<file path="config.mk">
export PLATFORM = asap7
export DESIGN_NAME = writeback_pipe_flat
export DESIGN_NICKNAME = d
export VERILOG_FILES = /design/src/rtl/spu_pkg.sv /design/src/rtl/writeback_pipe_if.sv /design/src/rtl/wb_slot_reg.sv /design/src/rtl/writeback_pipe.sv /design/src/flat_wrapper.sv
export SDC_FILE = /design/constraint.sdc
export NUM_CORES = 2
export LEC_CHECK = 0
export CAP_MARGIN = 25
export CORE_MARGIN = 1
export CORE_UTILIZATION = 30
export CORNER = TC
export CTS_BUF_LIST = BUFx8_ASAP7_75t_R BUFx16f_ASAP7_75t_R
export CTS_CLUSTER_SIZE = 8
export DETAILED_ROUTE_END_ITERATION = 12
export DONT_BUFFER_PORTS = 1
export HOLD_SLACK_MARGIN = 2.0
export PLACE_DENSITY = 0.52
export SYNTH_ARGS = -nofsm -noshare
export SYNTH_HDL_FRONTEND = slang
export SYNTH_SLANG_ARGS = --single-unit
</file>
<file path="constraint.sdc">
# times in ps, capacitances in fF
create_clock -name clk -period 5150 [get_ports clk]
set_input_delay 515 -clock clk [delete_from_list [all_inputs] [get_ports clk]]
set_output_delay 515 -clock clk [all_outputs]
set_load 10 [all_outputs]
</file>
<file path="src/rtl/spu_pkg.sv">
//------------------------------------------------------------------------------
// Module  : spu_pkg
// Brief   : Shared writeback-pipe types, default widths and latency helper.
// Revision: 1.0 - initial release
//------------------------------------------------------------------------------
`default_nettype none

package spu_pkg;

    localparam int DEPTH_DEF  = 7;
    localparam int DATA_W_DEF = 128;
    localparam int REG_W_DEF  = 7;
    localparam int LAT_W      = 3;

    typedef struct packed {
        logic                  valid;
        logic [DATA_W_DEF-1:0] result;
        logic [REG_W_DEF-1:0]  rt;
        logic                  reg_write;
    } wb_slot_t;

    // Zero latency behaves as one; anything past the pipe depth lands in the last slot.
    function automatic logic [LAT_W-1:0] clamp_latency(input logic [LAT_W-1:0] lat,
                                                       input logic [LAT_W-1:0] max_lat);
        if (lat == '0)
            return LAT_W'(1);
        else if (lat > max_lat)
            return max_lat;
        else
            return lat;
    endfunction

endpackage

`default_nettype wire

</file>
<file path="src/rtl/writeback_pipe_if.sv">
//------------------------------------------------------------------------------
// Module  : writeback_pipe_if
// Brief   : Execute-side offer, writeback port and hazard query bundle.
// Revision: 1.0 - initial release
//------------------------------------------------------------------------------
`default_nettype none

interface writeback_pipe_if
    import spu_pkg::*;
#(
    parameter int DATA_W = DATA_W_DEF,
    parameter int REG_W  = REG_W_DEF
);
    logic              ex_valid;
    logic              ex_ready;
    logic [DATA_W-1:0] ex_result;
    logic [REG_W-1:0]  ex_rt;
    logic              ex_reg_write;
    logic [LAT_W-1:0]  ex_latency;
    logic              flush;
    logic              wb_stall;
    logic              wb_valid;
    logic [DATA_W-1:0] wb_result;
    logic [REG_W-1:0]  wb_rt;
    logic              wb_reg_write;
    logic [REG_W-1:0]  hz_reg;
    logic              hz_pending;

    modport master (
        output ex_valid, ex_result, ex_rt, ex_reg_write, ex_latency,
        output flush, wb_stall, hz_reg,
        input  ex_ready, wb_valid, wb_result, wb_rt, wb_reg_write, hz_pending
    );

    modport slave (
        input  ex_valid, ex_result, ex_rt, ex_reg_write, ex_latency,
        input  flush, wb_stall, hz_reg,
        output ex_ready, wb_valid, wb_result, wb_rt, wb_reg_write, hz_pending
    );

endinterface

`default_nettype wire

</file>
<file path="src/rtl/wb_slot_reg.sv">
//------------------------------------------------------------------------------
// Module  : wb_slot_reg
// Brief   : One writeback slot register: clear / hold / load-new / shift.
// Revision: 1.0 - initial release
//------------------------------------------------------------------------------
`default_nettype none

module wb_slot_reg
    import spu_pkg::*;
(
    input  wire logic     clk,
    input  wire logic     rst,
    input  wire logic     i_clear,
    input  wire logic     i_hold,
    input  wire logic     i_load_new,
    input  wire wb_slot_t i_shift,
    input  wire wb_slot_t i_new,
    output wb_slot_t      o_slot
);

    wb_slot_t slot_d;
    wb_slot_t slot_q;

    // Clear only drops the valid bit; payload is don't-care once invalid.
    always_comb begin
        slot_d = slot_q;
        if (i_clear) begin
            slot_d.valid = 1'b0;
        end else if (!i_hold) begin
            if (i_load_new)
                slot_d = i_new;
            else
                slot_d = i_shift;
        end
    end

    always_ff @(posedge clk or posedge rst) begin
        if (rst)
            slot_q <= '0;
        else
            slot_q <= slot_d;
    end

    assign o_slot = slot_q;

endmodule

`default_nettype wire

</file>
<file path="src/rtl/writeback_pipe.sv">
//------------------------------------------------------------------------------
// Module  : writeback_pipe
// Brief   : Latency-slotted writeback shift pipe with collision and hazard logic.
// Revision: 1.0 - initial release
//------------------------------------------------------------------------------
`default_nettype none

module writeback_pipe
    import spu_pkg::*;
#(
    parameter int DEPTH  = DEPTH_DEF,
    parameter int DATA_W = DATA_W_DEF,
    parameter int REG_W  = REG_W_DEF
)(
    input  wire logic        clk,
    input  wire logic        reset,
    writeback_pipe_if.slave  bus
);

    wb_slot_t         slot_q [DEPTH];
    wb_slot_t         w_new_entry;
    logic [LAT_W-1:0] w_lat;
    logic             w_collide;
    logic             w_ready;
    logic             w_accept;
    logic             w_hz;

    always_comb begin
        w_lat                 = clamp_latency(bus.ex_latency, LAT_W'(DEPTH));
        w_new_entry.valid     = 1'b1;
        w_new_entry.result    = DATA_W_DEF'(bus.ex_result);
        w_new_entry.rt        = REG_W_DEF'(bus.ex_rt);
        w_new_entry.reg_write = bus.ex_reg_write;
    end

    // Slot L will shift into s[L-1] on the same edge the new entry targets.
    always_comb begin
        w_collide = 1'b0;
        for (int i = 1; i < DEPTH; i++) begin
            if (w_lat == LAT_W'(i) && slot_q[i].valid)
                w_collide = 1'b1;
        end
    end

    assign w_ready  = !reset && !bus.flush && !bus.wb_stall && !w_collide;
    assign w_accept = bus.ex_valid && w_ready;

    always_comb begin
        w_hz = 1'b0;
        for (int i = 0; i < DEPTH; i++) begin
            if (slot_q[i].valid && slot_q[i].reg_write &&
                slot_q[i].rt == REG_W_DEF'(bus.hz_reg))
                w_hz = 1'b1;
        end
    end

    genvar gi;
    generate
        for (gi = 0; gi < DEPTH; gi++) begin : g_slot
            wb_slot_t w_shift;
            if (gi == DEPTH - 1) begin : g_tail
                assign w_shift = '0;
            end else begin : g_body
                assign w_shift = slot_q[gi+1];
            end

            wb_slot_reg u_slot (
                .clk        (clk),
                .rst        (reset),
                .i_clear    (bus.flush),
                .i_hold     (bus.wb_stall),
                .i_load_new (w_accept && (w_lat == LAT_W'(gi + 1))),
                .i_shift    (w_shift),
                .i_new      (w_new_entry),
                .o_slot     (slot_q[gi])
            );
        end
    endgenerate

    assign bus.ex_ready     = w_ready;
    assign bus.wb_valid     = slot_q[0].valid;
    assign bus.wb_reg_write = slot_q[0].valid && slot_q[0].reg_write;
    assign bus.wb_result    = DATA_W'(slot_q[0].result);
    assign bus.wb_rt        = REG_W'(slot_q[0].rt);
    assign bus.hz_pending   = w_hz;

endmodule

`default_nettype wire
</file>
<file path="src/flat_wrapper.sv">
// flat-port wrapper written by rule: the top's interface ports become plain ports
module writeback_pipe_flat import spu_pkg::*;
#(
    parameter int DEPTH  = DEPTH_DEF,
    parameter int DATA_W = DATA_W_DEF,
    parameter int REG_W  = REG_W_DEF
)
  (clk, reset, bus_ex_valid, bus_ex_result, bus_ex_rt, bus_ex_reg_write, bus_ex_latency, bus_flush, bus_wb_stall, bus_hz_reg, bus_ex_ready, bus_wb_valid, bus_wb_result, bus_wb_rt, bus_wb_reg_write, bus_hz_pending);
  writeback_pipe_if #(.DATA_W(DATA_W), .REG_W(REG_W)) bus_i ();
  input  wire logic clk;
  input  wire logic reset;
  input wire logic [$bits(bus_i.ex_valid)-1:0] bus_ex_valid;
  input wire logic [$bits(bus_i.ex_result)-1:0] bus_ex_result;
  input wire logic [$bits(bus_i.ex_rt)-1:0] bus_ex_rt;
  input wire logic [$bits(bus_i.ex_reg_write)-1:0] bus_ex_reg_write;
  input wire logic [$bits(bus_i.ex_latency)-1:0] bus_ex_latency;
  input wire logic [$bits(bus_i.flush)-1:0] bus_flush;
  input wire logic [$bits(bus_i.wb_stall)-1:0] bus_wb_stall;
  input wire logic [$bits(bus_i.hz_reg)-1:0] bus_hz_reg;
  output wire logic [$bits(bus_i.ex_ready)-1:0] bus_ex_ready;
  output wire logic [$bits(bus_i.wb_valid)-1:0] bus_wb_valid;
  output wire logic [$bits(bus_i.wb_result)-1:0] bus_wb_result;
  output wire logic [$bits(bus_i.wb_rt)-1:0] bus_wb_rt;
  output wire logic [$bits(bus_i.wb_reg_write)-1:0] bus_wb_reg_write;
  output wire logic [$bits(bus_i.hz_pending)-1:0] bus_hz_pending;
  assign bus_i.ex_valid = bus_ex_valid;
  assign bus_i.ex_result = bus_ex_result;
  assign bus_i.ex_rt = bus_ex_rt;
  assign bus_i.ex_reg_write = bus_ex_reg_write;
  assign bus_i.ex_latency = bus_ex_latency;
  assign bus_i.flush = bus_flush;
  assign bus_i.wb_stall = bus_wb_stall;
  assign bus_i.hz_reg = bus_hz_reg;
  assign bus_ex_ready = bus_i.ex_ready;
  assign bus_wb_valid = bus_i.wb_valid;
  assign bus_wb_result = bus_i.wb_result;
  assign bus_wb_rt = bus_i.wb_rt;
  assign bus_wb_reg_write = bus_i.wb_reg_write;
  assign bus_hz_pending = bus_i.hz_pending;
  writeback_pipe #(.DEPTH(DEPTH), .DATA_W(DATA_W), .REG_W(REG_W)) u_core (.clk(clk), .reset(reset), .bus(bus_i));
endmodule
</file>
==> Word-level counts from Yosys, hierarchy flattened <==
Cells that the tools add are included.
{ "word_totals": {"regBits": 959, "inputBits": 151, "word_cells": 117} }
{ "classes": {"n_eq_ne": 15, "n_mux": 35, "bitwise_logic": 2, "reduce_logical": 37} }
{ "ops": {"columns": ["cell", "n"], "rows": [
  ["two-way mux 137 bit", 14],
  ["== test 7 bit", 7],
  ["logical AND 1 bit", 31],
  ["two-way mux 1 bit", 20],
  ["== test 3 bit, second input constant", 4],
  ["== test 3 x 2 -> 1 bit, second input constant", 2],
  ["zero test 1 bit", 4],
  ["== test 3 x 1 -> 1 bit, second input constant", 1],
  ["zero test 3 bit", 1],
  ["two-way mux 3 bit", 1],
  ["inequality test 2 bit, second input constant", 1],
  ["NOT 1 bit", 2],
  ["AND reduction 2 bit", 1]
]} }

==> Depth between registers and ports, before layout <==
{ "depth": {"ltp_word": 17, "mapped_depth": 8, "ltp_nobuf": 4} }

==> By module <==
A second synthesis with hierarchy kept.
{ "unflattened": {"cells_unflattened": 6311, "hier_area_um2": 815.649} }
{ "by_module_without_submodules": {"columns": ["module", "n_inst", "cells_each", "area_each_um2", "seq_area_each_um2"], "rows": [
  ["wb_slot_reg", 7, 887, 114.584, 51.934],
  ["writeback_pipe", 1, 102, 13.559, 0.000]
]} }

==> Worst setup path after synthesis <==
No wires, ideal clock.
{ "synth_timing": {"path_type": "input port to flip-flop", "start": "input port reset", "end": "register, netlist name u_core.g_slot[5].u_slot.o_slot[45]", "setup_time_ps": 19.0, "t_arrival_ps": 4111.5, "t_required_ps": 5131.0, "setup_slack_ps": 1019.5, "path_stages": 7, "path_cell_list": "INVx1 AND4x1 BUFx3 BUFx2 BUFx2 AO21x1 AO31x2"} }
{ "synth_between": {"elab_chain_len": 7} }
{ "synth_lines": {"columns": ["item", "line_no", "text"], "rows": [
  ["start, declared", "flat_wrapper.sv:11", "input wire logic reset;"],
  ["zero test 1 bit", "writeback_pipe.sv:45", "assign w_ready = !reset && !bus.flush && !bus.wb_stall && !w_collide;"],
  ["logical AND 1 bit (3 in a row)", "writeback_pipe.sv:45", null],
  ["logical AND 1 bit", "writeback_pipe.sv:46", "assign w_accept = bus.ex_valid && w_ready;"],
  ["logical AND 1 bit", "writeback_pipe.sv:72", ".i_load_new (w_accept && (w_lat == LAT_W'(gi + 1))),"],
  ["two-way mux 137 bit", "wb_slot_reg.sv:30", "if (i_load_new)"]
]} }
No other way between the ends.
A chain may end at the register's enable or synchronous reset.

==> Final worst setup path <==
{ "layout_timing": {"start": "input port bus_ex_latency[2]", "end": "output port bus_ex_ready"} }
{ "layout_between": {"elab_chain_len": 12, "word_cells_on_any_way": 22} }
{ "layout_lines": {"columns": ["item", "line_no", "text"], "rows": [
  ["start, declared", "flat_wrapper.sv:16", "input wire logic [$bits(bus_i.ex_latency)-1:0] bus_ex_latency;"],
  ["zero test 3 bit", "spu_pkg.sv:25", "if (lat == '0)"],
  ["two-way mux 3 bit (*)", "spu_pkg.sv:25", null],
  ["== test 3 x 1 -> 1 bit", "writeback_pipe.sv:40", "if (w_lat == LAT_W'(i) && slot_q[i].valid)"],
  ["logical AND 1 bit", "writeback_pipe.sv:40", null],
  ["two-way mux 1 bit (5 in a row)", "writeback_pipe.sv:40", null],
  ["two-way mux 1 bit (*)", "writeback_pipe.sv:40", null],
  ["zero test 1 bit (*)", "writeback_pipe.sv:45", null],
  ["logical AND 1 bit (*)", "writeback_pipe.sv:45", null],
  ["end, declared", "flat_wrapper.sv:20", "output wire logic [$bits(bus_i.ex_ready)-1:0] bus_ex_ready;"]
]} }
Mark *: on every way between the ends. The rest lies on a longest branch, timed or not.

==> results by group <==
Cells and area
  • Final Non-Filler Cells: around 6300
  • Final instance area: 877 sq um
  • Commonest non-fill, non-tap cells in the layout: 959 x DFFASRHQNx1, 959 x TIEHIx1, 640 x AND3x1
  • Area used by multi-input combinational logic: 372 sq um
  • P&R area growth vs syn: 8.39%
  • N_diodes: 0
  • Largest register FFs: 959
  • Share of layout cells above drive strength 1: 0.198
  • Final Core Density: 0.326
  • NumNets Final: 5894
  • Filler cell count: 11978
  • Sequential cell area: 364 sq um

Worst hold path
  • Hold Path Depth: 1
  • Worst Hold Endpoint: u_core.g_slot[1].u_slot.o_slot[83]
  • Worst hold path class: reg -> reg
  • Hold Path Origin: u_core.g_slot[1].u_slot.o_slot[83]

CTS
  • CTS Sinks: 959
  • H-Tree Depth: 4
  • CTS tree: built
  • Post-CTS Hold Buffers: 0
  • Clock Latency Late Sink: 112 ps
  • CTS Root Cell: BUFx16f
  • Cts repair resizes: 0
  • CTS Buf Count: around 150
  • Clock Path Buffers: 4
  • Reg clk slew, reported paths: 9 ps
  • Setup Fix Bufs, Post-CTS: 0

Place
  • Post-placement cell count: 6170
  • Gpl congestion: ~0.55
  • Placed cell areas: 827 sq um
  • Port bufs: 0
  • Post-detail-place hpwl: 12.4 mm

Detailed routing
  • Vias per cell: 9.02
  • Final wirelength: approximately 23 mm
  • DR pass1 iterations: 5
  • Via count: 57033
  • Initial drt markers: 1180
  • Routed M3 length: roughly 11 mm
  • M4 WL post-DR: 2.34 mm
  • DRC: 0
  • WL M2: 9.36 mm
  • WL/cell: 3.67 um
  • Post-DRT Antenna Nets: 0

Critical path
  • Crit-path max FO: 57
  • Critical path endpoint category: output pin
  • Worst R2R Path Depth: 5
  • Reg2reg start: u_core.g_slot[1].u_slot.o_slot[136]
  • Arr. time, crit path: 744 ps
  • Kind of critical path: in -> out
  • R2r endpoint: u_core.g_slot[0].u_slot.o_slot[66]
  • Worst R2R Setup Slack: 4602 ps
  • CP startpoint kind: input port
  • Worst endpoint required time: ~4600 ps

Synthesis
  • Seq cells post-synth: 959
  • Sequential-to-total area share from yosys stat: 0.449
  • Syn Area/Cell: 0.155 sq um
  • Netlist cell types: 34
  • Syn. warnings: 1
  • Netlist Area Pre-Place: 810 sq um
  • Post-synthesis async set-or-reset flop share: 1.00
  • Top_reg_cell synth: DFFASRHQNx1
  • Cells after Synth: 5236

Outcome
  • Run status: finished with violations
  • Failing checks: slew limit

Power
  • Sw Ratio: 0.306
  • Pint: 0.000485 W
  • Combinational power share: 0.188
  • Clock share of power: 0.429
  • Flop pwr share: 0.383
  • Max VDD drop: 359 uV
  • NetSw: 0.000214 W
  • Pwr per Cell Area: 796 nW/um^2
  • Design Power: 0.000699 W
  • Leakage: 570 nW

Global routing
  • Largest net degree at the start of global routing: 135
  • First-pass GRT wire length: about 33 mm
  • GRT overflow: 0
  • Vias in the first global route: 50254
  • Total GRT Usage: 0.0922

Floorplanning
  • Die X: 53.9 um
  • IO Pins: 290
  • CORE AREA: 2690 sq um
  • Initial Utilization: 0.301
  • Die H: 53.9 um
  • Die area: 2910 sq um
  • Row count: ~190

STA
  • RSZ-0062 raised after global routing: no
  • Final worst clock skew: 11.6 ps
  • Setup tns final: 0 ps
  • Final Max Slew Viols: 29
  • Max-slew headroom: -0.0491
  • Measured slew at the worst slew-check pin: between 300 and 400 ps
  • Final worst path period share: 0.244
  • Fin crit period: 1259 ps
  • Fmax: around 0.8 GHz
  • Final hold vios: 0
  • Final setup viols: 0

Run
  • Maxcap violations: 0
==> worst max-delay path, cell delays in order <==
cell and delay (ps):
INVx4 48, OA211x2 61, OR3x1 36, AOI21x1 52
==> final cells by class <==
cell class | instances | area share
sequential | 959 | 0.414
timing repair buffer | 98 | 0.0157
tap | 578 | 0.0192
clock buffer | 147 | 0.0537
multi-input combinational | 3102 | 0.424
inverter | 478 | 0.0239
clock inverter | 5 | 0.00125
tie | 959 | 0.0478
==> synth_stat cells, types with 18 or more instances <==
cell | instances | share of area
AND2x2 | 378 | 0.041
OR4x1 | 51 | 0.0064
OA21x2 | 315 | 0.040
NOR2x1 | 86 | 0.0093
BUFx3 | 66 | 0.0071
AND3x1 | 640 | 0.069
AO21x1 | 181 | 0.020
BUFx6f | 18 | 0.0032
AOI22x1 | 47 | 0.0085
DFFASRHQNx1 | 959 | 0.45
AOI21x1 | 136 | 0.020
BUFx2 | 612 | 0.055
AO22x1 | 136 | 0.022
NAND2x1 | 277 | 0.030
AOI221x1 | 502 | 0.13
XNOR2x2 | 28 | 0.0055
INVx1 | 478 | 0.026
OA31x2 | 135 | 0.036
AND4x1 | 140 | 0.018
==> power by group through the flow <==
stage          clock network [W]  registers (W)  logic, W
5_1_grt                 0.000312       0.000270  0.000138
6_report                0.000300       0.000268  0.000132
2_1_floorplan                  0       0.000275  0.000128
3_3_place_gp                   0       0.000270  0.000130
4_1_cts                 0.000303       0.000267  0.000132
3_5_place_dp                   0       0.000270  0.000131
==> stage by stage <==
stage          hold WS [ps]  setup WS [ps]
4_1_cts                56.2           3912
3_3_place_gp           55.8           3923
6_report               56.2           3891
2_1_floorplan          54.3           1020
5_1_grt                58.1           3886
3_5_place_dp           56.2           3912
==> worst max-delay path by stage <==
stage                     slack, ps  cells after the start                                  to              start
after floorplan                1020                      7  u_core.g_slot[5].u_slot.o_slot[45]              reset
after global placement         3923                      4                        bus_ex_ready  bus_ex_latency[2]
after global routing           3886                      4                        bus_ex_ready  bus_ex_latency[2]
after detailed placement       3912                      4                        bus_ex_ready  bus_ex_latency[2]
final                          3891                      4                        bus_ex_ready  bus_ex_latency[2]
after CTS                      3912                      4                        bus_ex_ready  bus_ex_latency[2]
==> logic make-up after synthesis <==
| logic type | after synthesis | synth area share |
|---|---|---|
| xor+xnor | 45 | 0.00891 |
| other cells | 1 | 0.0000540 |
| simple gates | 1592 | 0.176 |
| compound gates | 1465 | 0.275 |
| flops | 959 | 0.449 |
| buf+inv | 1174 | 0.0913 |
==> per-layer routing <==
| metal | track usage | up-vias |
|---|---|---|
| M1 | - | 18450 |
| M2 | 0.230 | 34563 |
| M3 | 0.176 | 3599 |
| M4 | 0.0266 | 419 |
| M5 | 0.0212 | 2 |
| M6 | 0 | 0 |
| M7 | 0 | - |
Power figures use the tool's default switching activity.
